## src/rtl/pipe_stage_reg.sv

```systemverilog
// Pipeline stage register with stall/bubble/hold modes and multi-cycle scratch feedback; optional perf counters under PIPE_STAGE_REG_PERF_EN.
// Latency: one cycle in_* -> out_*, all outputs registered. Backpressure: stall[STAGE] holds or bubbles, stall[STAGE+1] selects which.
module pipe_stage_reg #(
    parameter int DATA_W  = 32,
    parameter int TMP_W   = 64,
    parameter int CNT_W   = 2,
    parameter int STALL_W = 6,
    parameter int STAGE   = 3,
    parameter int PERF_W  = 32
) (
    input  logic               clk,
    input  logic               rst,
    input  logic [STALL_W-1:0] stall,
    input  logic               flush,
    input  logic               in_valid,
    input  logic [DATA_W-1:0]  in_data,
    input  logic [TMP_W-1:0]   tmp_i,
    input  logic [CNT_W-1:0]   cnt_i,
    output logic               out_valid,
    output logic [DATA_W-1:0]  out_data,
    output logic [TMP_W-1:0]   tmp_o,
    output logic [CNT_W-1:0]   cnt_o,
    output logic [PERF_W-1:0]  perf_stall,
    output logic [PERF_W-1:0]  perf_bubble,
    output logic [PERF_W-1:0]  perf_flush
);

    logic               valid_q, valid_d;
    logic [DATA_W-1:0]  data_q, data_d;
    logic [TMP_W-1:0]   tmp_q, tmp_d;
    logic [CNT_W-1:0]   cnt_q, cnt_d;

    logic mode_adv, mode_bubble;

    assign mode_adv    = !stall[STAGE];
    assign mode_bubble = stall[STAGE] && !stall[STAGE+1];

    // Scratch is only echoed back during a bubble; every other mode clears it.
    always_comb begin
        valid_d = valid_q;
        data_d  = data_q;
        tmp_d   = '0;
        cnt_d   = '0;
        if (flush) begin
            valid_d = 1'b0;
            data_d  = '0;
        end else if (mode_adv) begin
            valid_d = in_valid;
            data_d  = in_valid ? in_data : '0;
        end else if (mode_bubble) begin
            valid_d = 1'b0;
            data_d  = '0;
            tmp_d   = tmp_i;
            cnt_d   = cnt_i;
        end
    end

    always_ff @(posedge clk) begin
        if (rst) begin
            valid_q <= 1'b0;
            data_q  <= '0;
            tmp_q   <= '0;
            cnt_q   <= '0;
        end else begin
            valid_q <= valid_d;
            data_q  <= data_d;
            tmp_q   <= tmp_d;
            cnt_q   <= cnt_d;
        end
    end

    assign out_valid = valid_q;
    assign out_data  = data_q;
    assign tmp_o     = tmp_q;
    assign cnt_o     = cnt_q;

`ifdef PIPE_STAGE_REG_PERF_EN
    logic [PERF_W-1:0] pstall_q, pstall_d;
    logic [PERF_W-1:0] pbub_q, pbub_d;
    logic [PERF_W-1:0] pflush_q, pflush_d;

    // Counters saturate at all-ones rather than wrapping.
    always_comb begin
        pstall_d = pstall_q;
        pbub_d   = pbub_q;
        pflush_d = pflush_q;
        if (flush) begin
            if (pflush_q != '1) pflush_d = pflush_q + 1'b1;
        end else if (!mode_adv) begin
            if (pstall_q != '1) pstall_d = pstall_q + 1'b1;
            if (mode_bubble && (pbub_q != '1)) pbub_d = pbub_q + 1'b1;
        end
    end

    always_ff @(posedge clk) begin
        if (rst) begin
            pstall_q <= '0;
            pbub_q   <= '0;
            pflush_q <= '0;
        end else begin
            pstall_q <= pstall_d;
            pbub_q   <= pbub_d;
            pflush_q <= pflush_d;
        end
    end

    assign perf_stall  = pstall_q;
    assign perf_bubble = pbub_q;
    assign perf_flush  = pflush_q;
`else
    assign perf_stall  = '0;
    assign perf_bubble = '0;
    assign perf_flush  = '0;
`endif

endmodule

```

## config.mk

```make
export PLATFORM = ihp-sg13g2
export DESIGN_NAME = pipe_stage_reg
export DESIGN_NICKNAME = d
export VERILOG_FILES = /design/src/rtl/pipe_stage_reg.sv
export SDC_FILE = /design/constraint.sdc
export NUM_CORES = 1
export LEC_CHECK = 0
export BUFFER_PORTS_ARGS = -buffer_cell sg13g2_buf_2
export CAP_MARGIN = 40
export CORE_MARGIN = 20
export CORE_UTILIZATION = 46
export CTS_BUF_LIST = sg13g2_buf_4
export DETAILED_ROUTE_END_ITERATION = 7
export PLACE_DENSITY_LB_ADDON = 0.3
export SETUP_SLACK_MARGIN = 0.2
export SYNTH_ARGS = -nofsm -noshare
export SYNTH_HDL_FRONTEND = slang
export SYNTH_SLANG_ARGS = --single-unit
```

## constraint.sdc

```tcl
create_clock -name clk -period 0.8 [get_ports clk]
set_input_delay 0.04 -clock clk [delete_from_list [all_inputs] [get_ports clk]]
set_output_delay 0.04 -clock clk [all_outputs]
set_load 0.02 [all_outputs]
```

== Word level (Yosys, flattened, before mapping) ==
Index checks and enable logic that the tools add are counted.

* Output and inout bits: 195
* Register bits: 99
* Input port bits: 108

* Equal/unequal tests: 1
* Bitwise logic cells: 2
* Multiplexer cells: 5
* Reductions and logical operators: 4

{| class="wikitable"
|+ Operator list
! cell !! count
|-
| 2-to-1 mux 32 bit || 3
|-
| OR reduction 4 bit || 1
|-
| 2-to-1 mux 1 bit || 2
|-
| inequality test 2 x 1 -> 1 bit, second input constant || 1
|-
| NOT 1 bit || 2
|-
| OR reduction 2 bit || 1
|-
| logical AND 1 bit || 1
|-
| zero test 1 bit || 1
|}

== Longest topological paths before layout ==
Gate-level depths: netlist of run 1.

* Depth after elaboration: 4
* Gate-level depth with buffers: 5
* Mapped depth without buffers: 2

== Worst setup path before layout of run 1 ==
Ideal clock, no wire load.

* Path type: input port to flip-flop
* Start: input stall[4]
* End: register tmp_q[26], in the netlist tmp_o[26]
* Required time: 673 ps
* Stages: 5
* Path slack: 186 ps
* Library setup time: 127 ps
* Data arrival time: 487 ps
* Cells stage by stage: buf_2 -> nand2b_2 -> buf_4 -> buf_8 -> nor3_2

* Word-level cells in the longest chain between the ends: 4

{| class="wikitable"
|+ Ends and longest elaborated chain
! element !! RTL line !! text
|-
| start: declaration || 13 || <nowiki>input logic [STALL_W-1:0] stall,</nowiki>
|-
| zero test 1 bit || 36 || <nowiki>assign mode_bubble = stall[STAGE] && !stall[STAGE+1];</nowiki>
|-
| logical AND 1 bit || 36 ||
|-
| NOT 1 bit (no source line) || n/a ||
|-
| OR reduction 4 bit (no source line) || n/a ||
|-
| end signal: assignment || 67 || <nowiki>tmp_q <= tmp_d;</nowiki>
|-
| end: declaration || 30 || <nowiki>logic [TMP_W-1:0] tmp_q, tmp_d;</nowiki>
|}

No other way between the ends.
A chain may end at the register's enable or synchronous reset.

== Worst setup path after layout of run 1 ==
* Start: register tmp_q[19], in the netlist tmp_o[19]
* End: output tmp_o[19]

{| class="wikitable"
|+ RTL lines
! element !! RTL line !! text
|-
| end: declaration || 21 || <nowiki>output logic [TMP_W-1:0] tmp_o,</nowiki>
|}

No word-level cell between the ends.

==> results of run 1 <==
-- kinds of logic after synthesis --
family | after synthesis | share of synthesized area [%]
other | 2 | 0.1768
and+or+nand+nor | 134 | 19.82
AOI/OAI and AO/OA | 33 | 3.646
DFF | 99 | 59.06
buffers and inverters | 195 | 17.30
-- state kept, by name, summed over array words and instances (netlist names) --
| name | count |
|---|---|
| out_data | 32 |
| tmp_o | 64 |
| out_valid | 1 |
| cnt_o | 2 |
-- what timing repair did --
action                     in CTS  in global routing
hold endpoints to repair       98                  0
pin swaps                       0                  2
resized for setup             131                 54
hold buffers                  100                  0
setup buffers                  10                 11
setup endpoints to repair     105                103
-- worst max path at each step --
stage | start | end | slack, ns | cells after the start
after floorplan | stall[4] | tmp_o[26]$_SDFF_PP0_ | 0.19 | 5
after global placement | rst | tmp_o[30]$_SDFF_PP0_ | 0.03 | 5
after detailed placement | rst | tmp_o[40]$_SDFF_PP0_ | -0.12 | 6
after CTS | out_data[18]$_SDFFE_PP0P_ | out_data[18] | 0.17 | 1
after global routing | tmp_o[19]$_SDFF_PP0_ | tmp_o[19] | 0.1 | 1
final | tmp_o[19]$_SDFF_PP0_ | tmp_o[19] | 0.16 | 1
-- cell type report --
type                            instances  share of cell area, %
Sequential cell                        99                  34.41
Inverter                               66                  2.472
Clock buffer                           17                  1.698
Tie cell                              195                  9.738
Multi-Input combinational cell        167                  13.30
Timing Repair Buffer                  378                  37.90
Clock inverter                         13                 0.4869
-- placed cells by master (no fill, tap or decap), drive strengths merged, types with 32 or more instances in the layout --
cell type,count
nor3,66
a21oi,33
tiehi,99
dfrbpq,99
nand3b,32
dlygate4sd3,100
inv,79
buf,295
nand3,33
tielo,96
-- report_power, final --
group | switching [mW] | total [mW] | internal, mW
clock network | 1.19 | 2.02 | 0.829
logic | 0.730 | 1.40 | 0.667
registers | 0.0391 | 6.83 | 6.80
-- per-layer routing --
metal	global-route usage, %	vias up	part of all wire (%)
Metal5	0	-	0
Metal4	0.5223	0	4.6
Metal3	16.45	186	38
Metal2	33.61	2190	57
Metal1	-	2199	-
-- metrics by stage --
| stage | setup TNS, ns | area (sq um) | utilization, % | setup WS [ns] |
|---|---|---|---|---|
| 3_3_place_gp | 0 | 10850 | 63.28 | 0.03379 |
| 5_1_grt | 0 | 14530 | 84.74 | 0.09781 |
| 4_1_cts | 0 | 14100 | 82.20 | 0.1684 |
| 2_1_floorplan | 0 | 9622 | - | 0.1940 |
| 3_5_place_dp | -0.8656 | 10860 | 63.32 | -0.1192 |
| 6_report | 0 | 14530 | 84.74 | 0.1551 |
==> results.yml, run 1 <==
timing:
  slew_headroom_pct: 92.34
  rsz_0062_raised_after_global_routing: "true"
  tightest_slew_ns: 0.1920
  fin_skew_ns: 0
  worst_hold_slack_across_all_endpoints_ns: 0.06605
  drv_slew: 0
  hold_viol: 0
  max_fanout_violation_count: 1
  fin_crit_ns: 0.6449
  final_min_period_over_clock_period_pct: 80.62
  setup-violations-final: 0
  maxClockFrequency_mhz: 1551
logic_synthesis:
  post-synth-top-area-fraction_pct: 59.06
  count_of_different_cell_masters_after_synthesis: 16
  cell_count_after_synthesis: 463
  mean_instance_size_in_the_synthesized_netlist_sq_um: 17.74
  leading_area_contributor_after_synthesis: "dfrbpq_1"
  netlist_area_pre_place_sq_um: 8212
  synth.top_cells.by_count: "104 x buf_1, 99 x dfrbpq_1, 66 x inv_1, 40 x nor3_2"
  synth_top_cells_by_area: "dfrbpq_1 59%, buf_1 9.2%, nor3_2 8.0%"
  seq_area_frac_synth_pct: 59.06
  synth.most_common_cell: "buf_1"
  ys_ff_latch: 99
  synth_warnings: 1
  ys_dominant_reg_cell: "dfrbpq_1"
worst_setup_path:
  critical_path_arrival_ns: 0.60
  critical_path_class: "reg2out"
  reg2reg_from: "out_data[15]$_SDFFE_PP0P_"
  timing.critical_path.max_delay_family: "flip-flops"
  end_kind: "primary output"
  rrSetupSlack_ns: 0.18
  crit_path_cell_trace: "buf_2"
  timing.critical_path.fanout_max: 1
  critical_path_required_ns: 0.76
  reg2reg_to: "out_data[15]$_SDFFE_PP0P_"
  worst_path_largest_cell_delay_ns: 0.20
  timing.critical_path.buf_inv: 1
  slowest_stage: "dfrbpq_1"
  worstSetupStartpointType: "flop"
  timing.reg2reg.worst_path_depth: 3
routing:
  drt-initial-drc-count: 306
  average_wire_per_standard_cell_um: 31.32
  detail_route.first_pass.iterations: 4
  antenna_violating_nets_post_route: 0
  post_drt_via_cell_ratio: 4.893
  totalWireLength_um: 29280
  metal4WireLength_um: 1341
  detailroute.via_count: 4575
  drc_errors: 0
  metal2_length_um: 16790
  routed-wl-metal3_um: 11150
hold_path:
  worst_hold_path.endpoint: "out_data[29]$_SDFFE_PP0P_"
  min_delay_path_depth: 4
  worst_hold_path_type: "in2reg"
  min-delay-start: "stall[3]"
final_layout:
  drive_above_1_share_pct: 39.25
  area_growth_syn_to_layout_pct: 76.98
  final_cells: 935
  antennaDiodeCount: 0
  seqCellArea_sq_um: 5000
  finalNetCount: 1032
  filler_cells: 504
  multi_input_area_sq_um: 1932
floorplan:
  floorplan_core_area_sq_um: 17150
  tap_cells: 0
  floorplan.initialDensity_pct: 47.88
  core.rowCount: 34
  die_boundary_height_um: 173.6
  floorplan.die_area_sq_um: 30140
  die_width_um: 173.6
  io-pin-count: 303
grt:
  grt_pass1_vias: 4668
  grt_overflow: 0
  grt_use_total_pct: 12.11
  antenna_found_initial: 0
  wire_length_of_the_first_global_routing_pass_um: 39510
  pin_count_of_the_biggest_net_entering_global_routing: 17
job:
  timing.max_cap.violations: 0
place:
  dp_hpwl_um: 17350
  dpl.cell_count: 784
  gp_congestion: 0.6343
  port-buffer-count: 202
clock_network:
  ctsLongestPathBuffers: 2
  htree_levels: 4
  clkSlewWorstSetupHoldPaths_ns: 0.06
  cts_tree: "done"
  numClockSinks: 99
  clock_tree.root_cell: "buf_4"
  worst_skew_pair.late_latency_ns: 0.29
  tritoncts.num_buffers: 17
power_and_ir_drop:
  max-vdd-ir-drop_mv: 11.35
  power_mw: 10.25
  p_leak_nw: 343.3
  power_per_cell_area_nw_per_um2: 705.1
outcome:
  violations: "fanout limit"
  result_of_the_run: "complete, but fails checks"
Power figures use the tool's default switching activity.
==> run 2: changes to the inputs <==
--- a/config.mk
+++ b/config.mk
@@ -5,10 +5,11 @@
 export SDC_FILE = /design/constraint.sdc
 export NUM_CORES = 1
 export LEC_CHECK = 0
+export ABC_AREA = 1
 export BUFFER_PORTS_ARGS = -buffer_cell sg13g2_buf_2
 export CAP_MARGIN = 40
 export CORE_MARGIN = 20
-export CORE_UTILIZATION = 46
+export CORE_UTILIZATION = 45
 export CTS_BUF_LIST = sg13g2_buf_4
 export DETAILED_ROUTE_END_ITERATION = 7
 export PLACE_DENSITY_LB_ADDON = 0.3
==> run 2 against run 1 <==
  * The flow still finishes with violations (fanout limit)
  * Non-clock buffer count decreased by 13
  * Die area decreased by 3.6%
  * First-iteration DRC count increased by 20%
  * Combinational power decreased by 5%
  * Setup slack got worse by 0.075 ns
  * Sequential share of layout area increased by 1.8 points
  * Count of clock-buffer cells in the layout unchanged
  * Synthesized area decreased by 6.8%
  * Routed wire length decreased by 0.52%
  * Hold slack improved by 0.0018 ns
  * Critical path type is now reg2reg
==> results.yml, run 2 <==
logic_synthesis:
  synth.most_common_cell: "buf_1"
  cell_count_after_synthesis: 392
  mean_instance_size_in_the_synthesized_netlist_sq_um: 19.53
  ys_dominant_reg_cell: "dfrbpq_1"
  synth_warnings: 1
  seq_area_frac_synth_pct: 63.36
  ys_ff_latch: 99
  leading_area_contributor_after_synthesis: "dfrbpq_1"
  synth_top_cells_by_area: "dfrbpq_1 63%, buf_1 10%, nand3_1 7.7%"
  count_of_different_cell_masters_after_synthesis: 17
  post-synth-top-area-fraction_pct: 63.36
  synth.top_cells.by_count: "108 x buf_1, 99 x dfrbpq_1, 65 x nand3_1, 40 x nor2b_2, 33 x a21oi_1"
  netlist_area_pre_place_sq_um: 7655
outcome:
  result_of_the_run: "complete, but fails checks"
  violations: "fanout limit"
worst_setup_path:
  timing.critical_path.fanout_max: 2
  critical_path_arrival_ns: 0.88
  end_kind: "flop"
  rrSetupSlack_ns: 0.08
  worstSetupStartpointType: "flop"
  critical_path_class: "reg2reg"
  critical_path_required_ns: 0.96
routing:
  routed-wl-metal3_um: 10820
  antenna_violating_nets_post_route: 0
  detailroute.via_count: 4184
  totalWireLength_um: 29130
  post_drt_via_cell_ratio: 4.876
  detail_route.first_pass.iterations: 4
  metal4WireLength_um: 2080
  metal2_length_um: 16200
  drt-initial-drc-count: 367
  average_wire_per_standard_cell_um: 33.95
  drc_errors: 0
timing:
  fin_crit_ns: 0.7204
  maxClockFrequency_mhz: 1388
  final_min_period_over_clock_period_pct: 90.05
  hold_viol: 0
  max_fanout_violation_count: 1
  setup-violations-final: 0
  slew_headroom_pct: 91.14
  postLayoutSetupSlackWorst_ns: 0.07964
  rsz_0062_raised_after_global_routing: "true"
  fin_skew_ns: 0
  drv_slew: 0
  tightest_slew_ns: 0.2221
final_layout:
  layout_commonest_cell: "buf_2"
  number_of_flip_flops_under_the_largest_register_name: 64
  finish.utilization_pct: 84.98
  layout_common_cells: "130 x buf_2, 99 x tiehi, 98 x dlygate4sd3_1"
  finalInstanceArea_sq_um: 13790
  drive_above_1_share_pct: 43.36
  antennaDiodeCount: 0
  finalNetCount: 955
  area_growth_syn_to_layout_pct: 80.14
clock_network:
  tritoncts.num_buffers: 17
  clock_tree.root_cell: "buf_4"
  worst_skew_pair.late_latency_ns: 0.28
  htree_levels: 4
  numClockSinks: 99
  cts_tree: "done"
  ctsLongestPathBuffers: 2
  clkSlewWorstSetupHoldPaths_ns: 0.05
power_and_ir_drop:
  power_per_cell_area_nw_per_um2: 736.7
  max-vdd-ir-drop_mv: 11.13
  power_mw: 10.16
  p_leak_nw: 329.3
floorplan:
  die_width_um: 170.4
  io-pin-count: 303
  die_boundary_height_um: 170.4
  core.rowCount: 33
  tap_cells: 0
  floorplan.initialDensity_pct: 47.18
  floorplan_core_area_sq_um: 16230
  floorplan.die_area_sq_um: 29040
grt:
  pin_count_of_the_biggest_net_entering_global_routing: 17
  antenna_found_initial: 0
  grt_overflow: 0
  grt_use_total_pct: 11.69
  grt_pass1_vias: 4096
  wire_length_of_the_first_global_routing_pass_um: 35880
hold_path:
  worst_hold_path_type: "in2reg"
place:
  post-place-ws_ns: -0.01775
  gp_congestion: 0.5963
  port-buffer-count: 202
  dp_hpwl_um: 16420
  place_area_sq_um: 10100
job:
  timing.max_cap.violations: 0
## run 2: cell types whose count changed after synthesis, moves of 31 or more
| cell | change |
|---|---|
| inv_1 | -65 |
| nor2b_2 | +40 |
| nor3_2 | -40 |
| nand3_1 | +32 |
| nand3b_1 | -31 |
## run 2: cell type report
type / instances / area (sq um)
tie: 195 / 1415
sequential: 99 / 4997
clock buffer: 17 / 246.8
inverter: 2 / 12.70
clock inverter: 13 / 70.76
fill: 480 / 2437
multi-input combinational: 167 / 1691
timing repair buffer: 365 / 5356
## run 2: report_power, final
part / total [mW] / switching (mW) / internal [mW]
combinational: 1.33 / 0.642 / 0.686
sequential: 6.83 / 0.0390 / 6.80
clock: 2.00 / 1.17 / 0.829
## run 2: final timing paths
path                             start                   endpoint  cells after the start
min reg2reg  out_data[17]$_SDFFE_PP0P_  out_data[17]$_SDFFE_PP0P_                      2
max           out_data[2]$_SDFFE_PP0P_   out_data[2]$_SDFFE_PP0P_                      4
min                           stall[3]   out_data[9]$_SDFFE_PP0P_                      4
max reg2reg   out_data[2]$_SDFFE_PP0P_   out_data[2]$_SDFFE_PP0P_                      4
## run 2: repair_timing
action,CTS,global route
endpoints found under the hold margin,99,0
hold buffers,99,0
pin swaps,0,15
setup buffers,15,10
resized for setup,133,58
setup endpoints to repair,99,113
## run 2: routing by layer
layer | track usage, % | part of all wire (%) | vias up
Metal5 | 0 | 0.079 | -
Metal4 | 0.9829 | 7.1 | 2
Metal3 | 15.15 | 37 | 236
Metal2 | 32.94 | 56 | 1967
Metal1 | - | - | 1979
## run 2: critical path, cell delays in order, from the launching register on
cell      delay (ns)
dfrbpq_2        0.21
buf_1           0.07
buf_1           0.09
nand3_1         0.11
a21oi_1         0.11
## run 2: cells by family (layout without fill, tap and decap cells)
| kind of cell | Yosys count | in the layout | synth area share [%] |
|---|---|---|---|
| other cells | 2 | 195 | 0.1896 |
| flops | 99 | 99 | 63.36 |
| simple gates | 134 | 134 | 17.78 |
| buf+inv | 124 | 397 | 14.77 |
| compound gates | 33 | 33 | 3.911 |
## run 2: per-stage QoR
stage | instances | hold WS, ns | setup TNS [ns]
final | 858 | 0.06781 | 0
after global routing | 858 | 0.07047 | 0
after CTS | 848 | 0.03762 | 0
after detailed placement | 704 | 0.1944 | -0.1635
after global placement | 703 | 0.1928 | 0
after floorplan | 585 | 0.1293 | 0
==> run 3: changes to the inputs <==
--- a/config.mk
+++ b/config.mk
@@ -12,6 +12,7 @@
 export CORE_UTILIZATION = 45
 export CTS_BUF_LIST = sg13g2_buf_4
 export DETAILED_ROUTE_END_ITERATION = 7
+export GPL_TIMING_DRIVEN = 0
 export PLACE_DENSITY_LB_ADDON = 0.3
 export SETUP_SLACK_MARGIN = 0.2
 export SYNTH_ARGS = -nofsm -noshare
==> run 3 against run 2 <==
  * The run ends with hold timing, fanout limit unresolved
  * Clock skew unchanged
  * Routed wire length increased by 24%
  * First-iteration DRC count increased by 51%
  * Cell count increased by 12%
  * Via count increased by 25%
  * Count of clock-buffer cells in the layout unchanged
  * Setup slack improved by 0.027 ns
  * Combinational power increased by 19%
  * Highest routed layer unchanged
==> results.yml, run 3 (synthesis gave the netlist of run 2 again) <==
final_layout:
  layout_common_cells: "141 x buf_1, 117 x buf_2, 100 x buf_8"
  area_growth_syn_to_layout_pct: 96.63
  number_of_flip_flops_under_the_largest_register_name: 64
  drive_above_1_share_pct: 40.10
  final_cells: 965
  finalNetCount: 1062
  finish.utilization_pct: 92.77
  layout_commonest_cell: "buf_1"
  antennaDiodeCount: 0
floorplan:
  floorplan_core_area_sq_um: 16230
  core.rowCount: 33
  io-pin-count: 303
  floorplan.initialDensity_pct: 47.18
  floorplan.die_area_sq_um: 29040
  die_boundary_height_um: 170.4
  die_width_um: 170.4
  tap_cells: 0
routing:
  antenna_violating_nets_post_route: 0
  average_wire_per_standard_cell_um: 37.48
  drt-initial-drc-count: 553
  totalWireLength_um: 36170
  post_drt_via_cell_ratio: 5.413
  detail_route.first_pass.iterations: 4
  detailroute.via_count: 5224
  drc_errors: 0
clock_network:
  clkSlewWorstSetupHoldPaths_ns: 0.06
  cts.hold.buffers_added: 99
  numClockSinks: 99
  htree_levels: 4
  cts_tree: "done"
  worst_skew_pair.late_latency_ns: 0.31
  tritoncts.num_buffers: 17
  ctsLongestPathBuffers: 2
  clock_tree.root_cell: "buf_4"
power_and_ir_drop:
  p_leak_nw: 283.2
  internal_power_mw: 8.442
  power.switching_fraction_pct: 19.92
  power_per_cell_area_nw_per_um2: 700.5
  power_mw: 10.54
  power_frac_seq_pct: 64.8
  power_switching_mw: 2.101
  comb_power_share_pct: 15.0
  max-vdd-ir-drop_mv: 18.17
  power.share.clock_pct: 20.2
timing:
  fin_skew_ns: 0
  fin_crit_ns: 0.6929
  worst_hold_slack_across_all_endpoints_ns: -0.04080
  fin_setup_tns_ns: 0
  max_fanout_violation_count: 1
  setup-violations-final: 0
  maxClockFrequency_mhz: 1443
  final_min_period_over_clock_period_pct: 86.61
  drv_slew: 0
  tightest_slew_ns: 0.2226
  hold_viol: 2
  slew_headroom_pct: 91.12
  rsz_0062_raised_after_global_routing: "true"
grt:
  antenna_found_initial: 0
  pin_count_of_the_biggest_net_entering_global_routing: 17
  grt_overflow: 0
  grt_use_total_pct: 14.02
  wire_length_of_the_first_global_routing_pass_um: 42440
  grt_pass1_vias: 4666
worst_setup_path:
  rrSetupSlack_ns: 0.14
  timing.critical_path.fanout_max: 8
  end_kind: "flop"
  critical_path_required_ns: 0.96
  critical_path_class: "in2reg"
  critical_path_arrival_ns: 0.86
  worstSetupStartpointType: "input port"
outcome:
  result_of_the_run: "complete, but fails checks"
  violations: "hold timing, fanout limit"
hold_path:
  worst_hold_path_type: "in2reg"
place:
  dp_hpwl_um: 17960
  port-buffer-count: 199
  gp_congestion: 0.5992
  dpl.cell_count: 806
job:
  timing.max_cap.violations: 0
run 3: per-layer routing:
metal | wire length [um] | track usage, %
Metal2 | 19490 | 41.27
Metal5 | 28 | 0
Metal3 | 12600 | 17.16
Metal4 | 4051 | 0.7768
run 3: final timing paths:
| path | startpoint | end | cells past startpoint |
|---|---|---|---|
| setup / recovery | rst | tmp_o[5]$_SDFF_PP0_ | 8 |
| hold / removal | stall[3] | out_data[20]$_SDFFE_PP0P_ | 3 |
| setup reg to reg | out_data[2]$_SDFFE_PP0P_ | out_data[2]$_SDFFE_PP0P_ | 3 |
| hold reg to reg | out_data[15]$_SDFFE_PP0P_ | out_data[15]$_SDFFE_PP0P_ | 2 |
run 3: critical path, cell delays in order:
cell and delay [ns]:
buf_2 0.07, nor2_2 0.11, nand3b_1 0.13, buf_4 0.12
buf_4 0.08, buf_2 0.09, buf_4 0.11, nor2b_1 0.11
run 3: through the flow:
step                worst slack (ns)  area (sq um)
floorplan                     0.1994          9090
global placement             0.07394         10900
detailed placement           -0.4726         11060
CTS                           0.1657         14440
global route                 0.07160         15050
finish                        0.1071         15050
run 3: what timing repair did:
| item | in CTS | in global routing |
|---|---|---|
| setup endpoints to repair | 143 | 177 |
| resized for setup | 143 | 88 |
| endpoints found under the hold margin | 98 | 3 |
| pin swaps | 1 | 22 |
| cloned | 0 | 0 |
| setup buffers | 18 | 12 |
run 3: final cells by class:
| cell class | count | area [sq um] |
|---|---|---|
| tie cells | 195 | 1415 |
| flip-flops and latches | 99 | 5006 |
| plain buffers | 122 | 1152 |
| clock buffers | 17 | 246.8 |
| repair buffers | 350 | 5434 |
| fillers | 341 | 1174 |
| inverters | 2 | 12.70 |
| clock inverters | 13 | 70.76 |
| multi-input cells | 167 | 1715 |
run 3: power by group through the flow:
stage	clock, mW	combinational (mW)	sequential, mW
floorplan	0	0.564	6.93
global placement	0	0.868	6.88
detailed placement	0	0.905	6.88
CTS	1.97	1.31	6.81
global route	2.28	1.66	6.83
finish	2.13	1.58	6.83
